===== config.mk =====
export PLATFORM = asap7
export DESIGN_NAME = midi_msg_parser
export DESIGN_NICKNAME = d
export VERILOG_FILES = /design/src/rtl/midi_msg_parser.sv
export SDC_FILE = /design/constraint.sdc
export NUM_CORES = 1
export LEC_CHECK = 0
export BUFFER_PORTS_ARGS = -buffer_cell BUFx2_ASAP7_75t_R
export CORE_AREA = 1.2 1.2 10.9 9.2
export CORNER = BC
export DETAILED_ROUTE_END_ITERATION = 8
export DIE_AREA = 0 0 12.1 10.4
export PLACE_DENSITY = 0.76
export SYNTH_ARGS = -nofsm -noshare
export SYNTH_HDL_FRONTEND = slang
export SYNTH_SLANG_ARGS = --single-unit
export TNS_END_PERCENT = 20

===== constraint.sdc =====
# times in ps, capacitances in fF
create_clock -name clk -period 460 [get_ports clk]
set_input_delay 0 -clock clk [delete_from_list [all_inputs] [get_ports clk]]
set_output_delay 0 -clock clk [all_outputs]
set_load 1 [all_outputs]

===== src/rtl/midi_msg_parser.sv =====
`default_nettype none
// ============================================================================
// Module   : midi_msg_parser
// Brief    : MIDI byte-stream parser with running status, SysEx skipping,
//            realtime pass-through and a single-entry ready/valid output.
// Revision : 1.0 - initial release
// ============================================================================
module midi_msg_parser #(
    parameter int OMNI    = 1,
    parameter int CHANNEL = 0
) (
    input  logic       clk,
    input  logic       rst,
    input  logic [7:0] byte_in,
    input  logic       byte_valid,
    input  logic       frame_err,
    output logic       msg_valid,
    input  logic       msg_ready,
    output logic [2:0] msg_type,
    output logic [3:0] channel,
    output logic [6:0] data1,
    output logic [6:0] data2,
    output logic       overflow,
    output logic [7:0] err_cnt
);

    localparam logic [3:0] c_chan = CHANNEL[3:0];

    typedef enum logic [1:0] {
        IDLE    = 2'd0,
        WAIT_D1 = 2'd1,
        WAIT_D2 = 2'd2,
        SYSEX   = 2'd3
    } state_t;

    state_t     r_state;
    logic [7:0] r_status;
    logic       r_rs_valid;
    logic [6:0] r_d1;
    logic       r_msg_valid;
    logic [2:0] r_type;
    logic [3:0] r_chan;
    logic [6:0] r_data1;
    logic [6:0] r_data2;
    logic       r_overflow;
    logic [7:0] r_err_cnt;

    logic       w_good;
    logic       w_is_rt;
    logic       w_is_status;
    logic       w_is_data;
    logic       w_first;
    logic       w_need_one;
    logic       w_complete;
    logic       w_pass;
    logic       w_emit;
    logic [2:0] w_type;
    logic [3:0] w_chan;
    logic [6:0] w_data1;
    logic [6:0] w_data2;

    assign w_good      = byte_valid && !frame_err;
    assign w_is_rt     = (byte_in >= 8'hF8);
    assign w_is_status = byte_in[7] && (byte_in < 8'hF0);
    assign w_is_data   = !byte_in[7];
    // A data byte is a first data byte in WAIT_D1, or in IDLE under running status
    assign w_first     = (r_state == WAIT_D1) || ((r_state == IDLE) && r_rs_valid);
    assign w_need_one  = (r_status[7:5] == 3'b110);
    assign w_complete  = w_good && w_is_data &&
                         ((w_first && w_need_one) || (r_state == WAIT_D2));
    assign w_pass      = (OMNI != 0) || (r_status[3:0] == c_chan);
    assign w_emit      = (w_good && w_is_rt) || (w_complete && w_pass);

    always_comb begin
        w_type  = r_status[6:4];
        w_chan  = r_status[3:0];
        w_data1 = r_d1;
        w_data2 = byte_in[6:0];
        if (w_is_rt) begin
            w_type  = 3'd7;
            w_chan  = 4'd0;
            w_data1 = byte_in[6:0];
            w_data2 = 7'd0;
        end else if (w_first && w_need_one) begin
            w_data1 = byte_in[6:0];
            w_data2 = 7'd0;
        end else if ((r_status[7:4] == 4'h9) && (byte_in[6:0] == 7'd0)) begin
            // Note-on with zero velocity is reported as note-off
            w_type = 3'd0;
        end
    end

    always_ff @(posedge clk) begin
        if (rst) begin
            r_state     <= IDLE;
            r_status    <= 8'd0;
            r_rs_valid  <= 1'b0;
            r_d1        <= 7'd0;
            r_msg_valid <= 1'b0;
            r_type      <= 3'd0;
            r_chan      <= 4'd0;
            r_data1     <= 7'd0;
            r_data2     <= 7'd0;
            r_overflow  <= 1'b0;
            r_err_cnt   <= 8'd0;
        end else begin
            if (byte_valid) begin
                if (frame_err) begin
                    r_state    <= IDLE;
                    r_rs_valid <= 1'b0;
                    if (r_err_cnt != 8'hFF) begin
                        r_err_cnt <= r_err_cnt + 8'd1;
                    end
                end else if (w_is_rt) begin
                    r_state <= r_state;
                end else if (w_is_status) begin
                    r_status   <= byte_in;
                    r_rs_valid <= 1'b1;
                    r_state    <= WAIT_D1;
                end else if (byte_in == 8'hF0) begin
                    r_rs_valid <= 1'b0;
                    r_state    <= SYSEX;
                end else if (byte_in[7]) begin
                    r_rs_valid <= 1'b0;
                    r_state    <= IDLE;
                end else begin
                    case (r_state)
                        IDLE, WAIT_D1: begin
                            if (w_first) begin
                                r_d1    <= byte_in[6:0];
                                r_state <= w_need_one ? WAIT_D1 : WAIT_D2;
                            end
                        end
                        WAIT_D2: r_state <= WAIT_D1;
                        default: r_state <= r_state;
                    endcase
                end
            end

            // A held, unaccepted message wins; a new completion is lost
            if (r_msg_valid && !msg_ready) begin
                if (w_emit) begin
                    r_overflow <= 1'b1;
                end
            end else if (w_emit) begin
                r_msg_valid <= 1'b1;
                r_type      <= w_type;
                r_chan      <= w_chan;
                r_data1     <= w_data1;
                r_data2     <= w_data2;
            end else begin
                r_msg_valid <= 1'b0;
            end
        end
    end

    assign msg_valid = r_msg_valid;
    assign msg_type  = r_type;
    assign channel   = r_chan;
    assign data1     = r_data1;
    assign data2     = r_data2;
    assign overflow  = r_overflow;
    assign err_cnt   = r_err_cnt;

endmodule
`default_nettype wire

After elaboration in Yosys (flattened, before gate mapping)
Cells that the tools add are included.

word-level totals
  flip-flop bits (word level) = 49
  output and inout bits = 31
  logic and storage cells = 77

cells by class
  add/subtract/negate cells = 1
  magnitude comparators = 2
  equal/unequal tests = 8
  multiplexer cells = 22
  bitwise gates (word level) = 6
  reduce and logical (&&, ||, !) cells = 27

operators with widths
  operator                                      number
  two-way mux 7 bit                             4
  two-way mux 2 bit                             7
  logical AND 1 bit                             9
  two-way mux 3 bit                             3
  adder 8 x 1 -> 8 bit (second input constant)  1
  == test 8 bit (second input constant)         1
  >= comparator 8 bit (second input constant)   1
  < comparator 8 bit (second input constant)    1
  != test 8 bit (second input constant)         1
  AND reduction 4 bit                           2
  AND reduction 8 bit                           1
  logical NOT 7 bit                             1
  two-way mux 1 bit                             6
  != test 6 bit (second input constant)         1
  inverter 1 bit                                6
  AND reduction 3 bit                           2
  nonzero test 6 bit                            1
  == test 4 bit (second input constant)         1
  two-way mux 4 bit                             1
  one-hot mux 2 bit (2 select lines)            1
  AND reduction 2 bit                           2
  nonzero test 4 bit                            1
  == test 3 bit (second input constant)         1
  logical NOT 1 bit                             3
  other kinds (6)                               8

Longest topological paths before layout
Gate-level depths: netlist (run 1).

  depth in word-level cells = 10
  gate-level depth with buffers = 7
  gate-level depth less buffers = 5

Least setup slack after synthesis (run 1)
No wires, ideal clock.

  path type = reg-to-reg
  start = register r_rs_valid
  end = register r_data2[4], in the netlist data2[4]
  arrival time = 193.0 ps
  required time = 445.0 ps
  path slack = 252.0 ps
  cell stages (with the launch flop) = 7
  path buffers = 1
  period minus slack after synthesis = 208.0 ps
  path through = DFFHQNx1 > NAND2x2 > AND5x2 > AO221x2 > BUFx6f > AND5x1 > AO21x2

on the way
  longest elaborated chain between the ends = 7
  elaborated cells between the ends (all ways) = 9
  those cells by class = 2 x mux; 7 x reduce/logical

RTL lines
  what                           RTL line  source
  start, declared                38        logic r_rs_valid;
  start signal, assigned         97        r_rs_valid <= 1'b0;
  start signal, assigned         110       r_rs_valid <= 1'b0;
  start signal, assigned         118       r_rs_valid <= 1'b1;
  logical AND 1 bit (*)          67        assign w_first = (r_state == WAIT_D1) || ((r_state == IDLE) && r_rs_valid);
  logical OR 1 bit (*)           67
  logical AND 1 bit (*)          70, 84
  logical OR 1 bit               70        ((w_first && w_need_one) || (r_state == WAIT_D2));
  logical AND 1 bit              69        assign w_complete = w_good && w_is_data &&
  logical OR 1 bit               72        assign w_emit = (w_good && w_is_rt) || (w_complete && w_pass);
  AND reduction 2 bit (no line)  -
  end signal, assigned           150       r_data2 <= w_data2;
  end, declared                  44        logic [6:0] r_data2;

Every way passes the cells marked *; elsewhere a longest branch is shown, timed or not.
A chain may end at the register's enable or synchronous reset.

Final worst setup path (run 1)
  start = register r_state[0]
  end = register r_data2[4], in the netlist data2[4]

on the way
  longest elaborated chain between the ends = 8
  elaborated cells between the ends (all ways) = 12
  those cells by class = 2 x eq/ne; 2 x mux; 8 x reduce/logical

RTL lines
  what                           RTL line  source
  start, declared                36        state_t r_state;
  start signal, assigned         115       r_state <= r_state;
  start signal, assigned         131       r_state <= w_need_one ? WAIT_D1 : WAIT_D2;
  start signal, assigned         135       default: r_state <= r_state;
  logical NOT 2 bit              67
  logical AND 1 bit              67
  logical OR 1 bit               67
  logical AND 1 bit              70, 84
  logical OR 1 bit               70
  logical AND 1 bit              69
  logical OR 1 bit               72
  AND reduction 2 bit (no line)  -

Several ways; a longest one is shown, not always the timed one.

==> results_dict.tcl, run 1 <==
set metrics [dict create \
    area.growth.synth_to_final_pct 15.50 \
    cp.depth 5 \
    clk_pin_slew_ps 32 \
    slowest_delay_ps 61 \
    violations "hold timing" \
    hold_slack_ps -0.01090 \
    vias 2666 \
    outcome "complete, but fails checks" \
    seqCellArea_sq_um 14.29 \
    drt-wirelength-per-cell_um 1.719 \
    slew_violations 0 \
    vias_per_cell 6.698 \
    grt_max_degree 32 \
    crit_type "reg2reg" \
    p_int_uw 207.8 \
    path_buf_inv 0 \
    start_util_pct 48.00 \
    setup_ws_ps 233.0 \
    stdcell_count 398 \
    worstRegToRegCells 5 \
    r2r-start "r_state[0]$_SDFFE_PP0P_" \
    cts.path.max_buffers 2 \
    crit_end "data2[4]$_SDFFE_PP0P_" \
    yosys_warnings 1 \
    cp_max_fo 25 \
    multi_input_area_sq_um 17.99 \
    final_cell_mix "BUFx2 (75), DFFHQNx1 (49), INVx1 (48)" \
    setup_tns_ps 0 \
    crit_slowest_cell "DFFHQNx1" \
    insertion_delay_ps 41 \
    yosysUniqueCellTypes 31 \
    synth_nets 296 \
    cts_inserted_buffers 5 \
    clockPowerShare_pct 26.6 \
    route.detailed.drc 0 \
    htreeDepth 2 \
    worstMarginPinSlew_ps 149.5 \
    rsz0062_at_grt "false" \
    syn_inst 283 \
    cts-root-buf "BUFx2" \
    n_fill_cell 404 \
    synth-seq-area-share_pct 39.55 \
    synth-seq-cells 49 \
    pre_cts_slack_ps 232.6 \
    maxCapViolations 0 \
    p_leak_uw 0.02500 \
    placed_cell_area_sq_um 39.21 \
    dp.cells 364 \
    cts_tree "built" \
    design_area_sq_um 41.73 \
    numPortBuffers 43 \
    path_cells "NAND2x2 > AND5x2 > AO221x2 > NAND2x2 > AO21x2" \
    rrSetupSlack_ps 233 \
    drt-initial-drc-count 93 \
    path_delay_family "compound AO/OA/AOI/OAI gates" \
    p_sw_uw 76.91 \
    drive_above_1_share_pct 37.94 \
    mostFrequentLayoutCell "BUFx2" \
    wl_m2_um 285 \
    peakVddDrop_uv 1883 \
    r2r-end "data2[4]$_SDFFE_PP0P_" \
    die_area_sq_um 125.8 \
    cts_setup_buffers 0 \
    ios 44 \
    max_freq_mhz 4405 \
    drt-total-wl_um 684 \
    grt_pass1_wl_um 1138 \
    cp.required_ps 503 \
    clkSinkCount 49 \
    period_share_pct 49.35 \
    core-area_sq_um 75.26 \
    period_minus_slack_ps 227.0 \
    nets 352 \
    pwr-share-comb_pct 13.5 \
    grt-ovfl-total 0 \
    critPathLaunchType "flop" \
    rows 29 \
    die_y_um 10.40 \
    cp.arrival_ps 270 \
    crit_start "r_state[0]$_SDFFE_PP0P_" \
    gr-usage-all-layers_pct 6.670 \
    synth_area_sq_um 36.13 \
    relSlewSlack_pct 53.29 \
    hp-class "in2reg" \
    die_w_um 12.10 \
    seq_power_share_pct 59.8 \
    grt_pass1_vias 2491 \
    power_uw 284.8 \
    drt_pass1_iterations 4 \
    setup_violations 0 \
    p_sw_share_pct 27.01 \
    worst_path_most_repeated_cell "NAND2x2" \
    diodes 0 \
    route.m3.wl_um 304 \
    powerDensity_nw_per_um2 6824 \
    syn-mean-instance-area_sq_um 0.1277 \
    holdPathStages 4 \
    route.antenna.remaining_nets 0 \
    clock_skew_ps 4.185 \
    m4_wirelength_um 66 \
    hold_viol_final 1 \
    ctsResizeCount 0 \
    end_kind "flop" \
    hpwl_um 472.1 \
    routabilityCongestion 0.5245 \
]
==> layout make-up <==
type / count / share of cell area, %
Sequential cell: 49 / 34.24
Clock inverter: 1 / 0.1747
Tap cell: 58 / 4.053
Timing Repair Buffer: 69 / 12.05
Clock buffer: 7 / 1.328
Multi-Input combinational cell: 166 / 43.12
Inverter: 48 / 5.031
==> metrics by stage <==
| step | util (%) | hold WS [ps] |
|---|---|---|
| after CTS | 55.44 | 0.2029 |
| after detailed placement | 52.09 | 26.99 |
| after global routing | 55.44 | 0.009305 |
| after floorplan | - | 11.08 |
| after global placement | 52.09 | 26.83 |
| final | 55.44 | -0.01090 |
==> metal layers <==
metal | GRT usage (%) | vias up | share of wire, %
M1 | - | 1085 | -
M2 | 16.72 | 1395 | 42
M3 | 12.07 | 153 | 44
M4 | 1.497 | 33 | 9.6
M5 | 2.285 | 0 | 4.1
M6 | 0 | 0 | 0
M7 | 0 | - | 0
==> registers in the layout (all words and copies together) (netlist names) <==
signal and flops:
data2 7, r_state 2, channel 4, r_status 8
err_cnt 8, msg_type 3, overflow 1, r_rs_valid 1
r_d1 7, msg_valid 1, data1 7
==> tightest hold or removal path: stages <==
cell    delay [ps]
BUFx2           10
BUFx2           16
AND5x1          16
AO21x2          14
==> Yosys cell counts <==
library cell / number / area, sq um
BUFx4f: 1 / 0.1166
OR2x2: 3 / 0.2624
OR4x1: 8 / 0.8165
AO32x1: 1 / 0.1166
AND3x1: 10 / 0.8748
AO33x2: 1 / 0.1458
OA31x2: 1 / 0.2187
AOI221x1: 1 / 0.2041
NAND2x2: 2 / 0.2916
AND5x1: 8 / 0.9331
AO21x1: 15 / 1.312
OR5x1: 3 / 0.3499
AO221x2: 1 / 0.1604
AOI211x1: 11 / 1.925
NAND2x1: 24 / 2.100
AND2x2: 7 / 0.6124
OA21x2: 8 / 0.8165
BUFx2: 14 / 1.021
AOI21x1: 5 / 0.5832
OAI21x1: 4 / 0.4666
BUFx3: 2 / 0.1750
XNOR2x2: 3 / 0.4811
INVx1: 48 / 2.100
NOR2x1: 13 / 1.137
BUFx6f: 3 / 0.4374
AO21x2: 5 / 0.5103
DFFHQNx1: 49 / 14.29
AND5x2: 1 / 0.2916
AND4x1: 6 / 0.6124
OA211x2: 20 / 2.333
OR3x1: 5 / 0.4374
==> repair_timing <==
action	in CTS	in global routing
hold endpoints to repair	40	0
setup endpoints to repair	0	0
hold buffers	26	0
==> cell families after synthesis <==
group / share of synthesized area [%]
simple gates: 24.13
compound gates: 24.33
buf+inv: 10.65
flops: 39.55
xor+xnor: 1.332
==> power groups by stage <==
stage / Sequential [uW] / Combinational [uW] / Clock (uW)
2_1_floorplan: 176 / 29.1 / 0
3_3_place_gp: 177 / 33.2 / 0
3_5_place_dp: 177 / 33.4 / 0
4_1_cts: 170 / 38.5 / 75.8
5_1_grt: 171 / 40.4 / 80.2
6_report: 170 / 38.5 / 75.9
==> worst min path at each step <==
stage | startpoint | to | slack (ps)
2_1_floorplan | byte_in[0] | r_d1[0]$_SDFFE_PP0P_ | 11
3_3_place_gp | byte_valid | r_rs_valid$_SDFFE_PP0P_ | 27
3_5_place_dp | byte_valid | r_rs_valid$_SDFFE_PP0P_ | 27
4_1_cts | byte_in[4] | data2[4]$_SDFFE_PP0P_ | 0.2
5_1_grt | byte_in[4] | data2[4]$_SDFFE_PP0P_ | 0.009
6_report | byte_in[4] | data2[4]$_SDFFE_PP0P_ | -0.01
Note: power is estimated with default switching activity, not from simulation.
==> run 2, diff against run 1 <==
- clock period: 460 -> 240 ps (I/O delays scaled with it)
==> results_dict.tcl, run 2 (same netlist as run 1, synthesis figures left out) <==
set metrics [dict create \
    drt-total-wl_um 663 \
    drt-wirelength-per-cell_um 1.653 \
    area.growth.synth_to_final_pct 16.79 \
    setup_tns_ps 0 \
    vias_per_cell 6.486 \
    rows 29 \
    htreeDepth 2 \
    diodes 0 \
    relSlewSlack_pct 57.50 \
    vias 2601 \
    numPortBuffers 43 \
    hpwl_um 462 \
    ctsResizeCount 0 \
    critPathLaunchType "flop" \
    r2r-start "r_state[0]$_SDFFE_PP0P_" \
    outcome "completed" \
    gr-usage-all-layers_pct 6.621 \
    start_util_pct 48.00 \
    max_freq_mhz 4617 \
    worst_path_most_repeated_cell "AND2x2" \
    p_leak_uw 0.02552 \
    crit_type "reg2reg" \
    r2r-end "data1[5]$_SDFFE_PP0P_" \
    route.detailed.drc 0 \
    stdcell_count 401 \
    hp-start "byte_in[6]" \
    ios 44 \
    slew_violations 0 \
    final_cell_mix "BUFx2 (74), DFFHQNx1 (49), INVx1 (48)" \
    rsz0062_at_grt "false" \
    routabilityCongestion 0.5251 \
    path_cells "BUFx3 > AND2x2 > OR5x1 > AND2x2 > OA211x2 > AOI211x1" \
    cts_inserted_buffers 5 \
    slowest_delay_ps 48 \
    worstRegToRegCells 6 \
    die_y_um 10.40 \
    design_area_sq_um 42.19 \
    cts.path.max_buffers 2 \
    grt-ovfl-total 0 \
    holdPathStages 5 \
    peakVddDrop_uv 4594 \
    cp.arrival_ps 247 \
    cp.required_ps 271 \
    cts_setup_buffers 0 \
    path_delay_family "simple AND/OR/NAND/NOR gates" \
    die_area_sq_um 125.8 \
    clkSinkCount 49 \
    setup_violations 0 \
    hp-class "in2reg" \
    drive_above_1_share_pct 38.48 \
    end_kind "flop" \
    period_share_pct 90.25 \
    grt_pass1_wl_um 1129 \
    cts_tree "built" \
    cp_max_fo 11 \
    n_fill_cell 390 \
    powerDensity_nw_per_um2 13670 \
    clock_skew_ps 3.421 \
    rrSetupSlack_ps 23 \
    core-area_sq_um 75.26 \
    grt_max_degree 32 \
    nets 355 \
    cts-root-buf "BUFx2" \
    die_w_um 12.10 \
    insertion_delay_ps 41 \
    worstMarginPinSlew_ps 136.0 \
    crit_slowest_cell "DFFHQNx1" \
    route.antenna.remaining_nets 0 \
    maxCapViolations 0 \
    grt_pass1_vias 2442 \
    dp.cells 367 \
    placed_cell_area_sq_um 39.47 \
    drt-initial-drc-count 72 \
    period_minus_slack_ps 216.6 \
    mostFrequentLayoutCell "BUFx2" \
    hold_slack_ps 1.549 \
    power_uw 577.0 \
    hold_viol_final 0 \
    drt_pass1_iterations 3 \
    path_buf_inv 1 \
    min_to "data1[6]$_SDFFE_PP0P_" \
    clk_pin_slew_ps 34 \
]
## run 2: cell types whose count changed in the layout (fill, tap and decap cells not counted), sizes merged
cell,change
BUF,+4
INV,-1
## run 2: worst max path at each step
stage                                  start                       end  slack [ps]  cells past startpoint
CTS                 r_status[6]$_SDFFE_PP0P_  msg_type[2]$_SDFFE_PP0P_          24                      5
global placement    r_status[6]$_SDFFE_PP0P_     data2[5]$_SDFFE_PP0P_          25                      5
floorplan            r_rs_valid$_SDFFE_PP0P_     data2[4]$_SDFFE_PP0P_          32                      6
finish               r_state[0]$_SDFFE_PP0P_     data1[5]$_SDFFE_PP0P_          23                      6
detailed placement  r_status[6]$_SDFFE_PP0P_     data2[5]$_SDFFE_PP0P_          22                      5
global route        r_status[6]$_SDFFE_PP0P_  msg_type[2]$_SDFFE_PP0P_          14                      5
## run 2: power breakdown
part / total, uW / internal (uW) / leakage [uW] / switching [uW]
registers: 325 / 318 / 0.00805 / 7.71
clock network: 175 / 76.8 / 0.000620 / 98.5
logic: 76.5 / 35.9 / 0.0168 / 40.6
total: 577 / 430 / 0.0255 / 147
## run 2: layout make-up
class,count,area (sq um),area share (%)
timing repair buffer,72,5.293,12.54
tap,58,1.691,4.008
sequential,49,14.29,33.86
inverter,48,2.100,4.976
multi-input combinational,166,17.99,42.64
clock buffer,8,0.8311,1.970
## run 2: tightest hold or removal path, cell delays in order
cell	delay (ps)
BUFx2	11
BUFx2	15
INVx1	6
OA211x2	19
AOI211x1	7
## run 2: routing by layer
| metal | GRT usage [%] | part of all wire, % | up-vias | routed length, um |
|---|---|---|---|---|
| M6 | 0 | 0 | 0 | 0 |
| M2 | 16.94 | 45 | 1343 | 299 |
| M7 | 0 | 0 | - | 0 |
| M3 | 11.85 | 44 | 136 | 293 |
| M4 | 1.404 | 7.1 | 31 | 47 |
| M5 | 2.154 | 3.5 | 0 | 23 |
| M1 | - | - | 1091 | - |
## run 2: through the flow
stage               util, %  setup WS, ps
CTS                   56.06         24.47
global placement      52.44         25.27
floorplan                 -         32.01
finish                56.06         23.39
global route          56.06         14.21
detailed placement    52.44         22.21
## run 2: repair_timing
| item | in CTS | in global routing |
|---|---|---|
| endpoints found under the setup margin | 0 | 0 |
| hold buffers | 26 | 0 |
| hold endpoints to repair | 41 | 0 |
==> run 3, diff against run 2 <==
- GPL_ROUTABILITY_DRIVEN: unset -> 0
- PLACE_DENSITY: 0.76 -> 0.79
- clock period: 240 -> 180 ps (I/O delays scaled with it)
==> results_dict.tcl, run 3 (same netlist as run 1, synthesis figures left out) <==
set metrics [dict create \
    period_minus_slack_ps 188.0 \
    crit_type "reg2reg" \
    path_cells "BUFx3 > AND4x1 > AO221x2 > BUFx6f > AND5x2 > AO21x1" \
    grt_max_degree 28 \
    worstMarginPinSlew_ps 118.7 \
    m4_wirelength_um 61 \
    critPathLaunchType "flop" \
    die_w_um 12.10 \
    start_util_pct 48.00 \
    hold_viol_final 0 \
    vias_per_cell 6.767 \
    cp.arrival_ps 222 \
    diodes 0 \
    stdcell_count 424 \
    max_freq_mhz 5318 \
    setup_violations 21 \
    hpwl_um 516.8 \
    route.antenna.remaining_nets 0 \
    clkSinkCount 49 \
    peakVddDrop_uv 5362 \
    setup_ws_ps -8.049 \
    final_cell_mix "BUFx2 (71), INVx1 (48), DFFHQNx1 (48)" \
    slew_violations 0 \
    area.growth.synth_to_final_pct 27.00 \
    path_delay_family "flip-flops" \
    numPortBuffers 43 \
    dp.cells 393 \
    powerDensity_nw_per_um2 16030 \
    grt_pass1_vias 2588 \
    placed_cell_area_sq_um 42.57 \
    die_y_um 10.40 \
    violations "setup timing" \
    p_leak_uw 0.02938 \
    route.m3.wl_um 340 \
    insertion_delay_ps 42 \
    drt_pass1_iterations 3 \
    crit_start "r_state[0]$_SDFFE_PP0P_" \
    grt-ovfl-total 0 \
    grt_pass1_wl_um 1219 \
    ios 44 \
    end_kind "flop" \
    design_area_sq_um 45.88 \
    final_util_pct 60.96 \
    r2r-start "r_state[0]$_SDFFE_PP0P_" \
    htreeDepth 2 \
    vias 2869 \
    routed.top_layer "M5" \
    path_buf_inv 2 \
    drt-total-wl_um 734 \
    cts_tree "built" \
    cp.required_ps 214 \
    n_fill_cell 382 \
    nets 378 \
    cts-root-buf "BUFx2" \
    gr-usage-all-layers_pct 7.179 \
    drive_above_1_share_pct 45.36 \
    hp-class "in2reg" \
    rows 29 \
    clk_pin_slew_ps 30 \
    drt-wirelength-per-cell_um 1.731 \
    relSlewSlack_pct 62.91 \
    cp_max_fo 9 \
    mostFrequentLayoutCell "BUFx2" \
    hp-start "byte_in[0]" \
    wl_m2_um 302 \
    outcome "complete, but fails checks" \
    clock_skew_ps 4.579 \
    slowest_delay_ps 53 \
    crit_slowest_cell "DFFHQNx1" \
    die_area_sq_um 125.8 \
    cts.path.max_buffers 2 \
    core-area_sq_um 75.26 \
    cts_inserted_buffers 5 \
    period_share_pct 104.5 \
    route.detailed.drc 0 \
    rsz0062_at_grt "true" \
    drt-initial-drc-count 45 \
    maxCapViolations 0 \
]
==> run 3: worst reg2reg max path: stages (launching register included) <==
cell	delay, ps
DFFHQNx1	53
BUFx3	19
AND4x1	21
AO221x2	26
BUFx6f	20
AND5x2	29
AO21x1	12
==> run 3: per-stage QoR <==
stage / TNS (ps) / setup WS [ps] / hold WS [ps] / power (uW)
2_1_floorplan: -293.4 / -15.98 / 11.08 / 524.2
3_3_place_gp: -54.15 / -6.199 / 27.38 / 552.3
3_5_place_dp: -82.87 / -7.624 / 27.59 / 553.3
4_1_cts: -44.53 / -4.217 / 0.4650 / 736.8
5_1_grt: -183.6 / -11.65 / 0.8449 / 754.4
6_report: -98.59 / -8.049 / 1.198 / 735.4
==> run 3: worst paths after layout <==
kind	to	slack [ps]	cells after the start
max reg2reg	data2[2]$_SDFFE_PP0P_	-8	6
min	data1[0]$_SDFFE_PP0P_	1	4
max	data2[2]$_SDFFE_PP0P_	-8	6
min reg2reg	data1[5]$_SDFFE_PP0P_	42	1
==> run 3: report_power, final <==
group          switching (uW)  internal, uW  leakage (uW)  total [uW]
combinational            61.1          58.0        0.0209         119
clock                     125          59.0      0.000348         184
sequential               8.89           423       0.00810         432
==> run 3: final cells by class <==
| class | instances | area (sq um) | share of cell area (%) |
|---|---|---|---|
| well taps | 58 | 1.691 | 3.686 |
| flip-flops and latches | 49 | 14.30 | 31.17 |
| repair buffers | 94 | 7.480 | 16.30 |
| clock buffers | 8 | 0.5832 | 1.271 |
| multi-input cells | 167 | 19.73 | 42.99 |
| inverters | 48 | 2.100 | 4.576 |
==> run 3: timing repair <==
item | CTS | global route
resized for setup | 11 | 0
pin swaps | 13 | 1
endpoints found under the hold margin | 33 | 0
gates cloned | 2 | 0
hold buffers | 20 | 0
setup buffers | 1 | 0
endpoints found under the setup margin | 21 | 22
==> run 3: routing by layer <==
metal  up-vias  GRT usage, %
M7           -             0
M6           0             0
M5           0         2.350
M4          32         1.684
M3         161         13.62
M2        1538         17.30
M1        1138             -
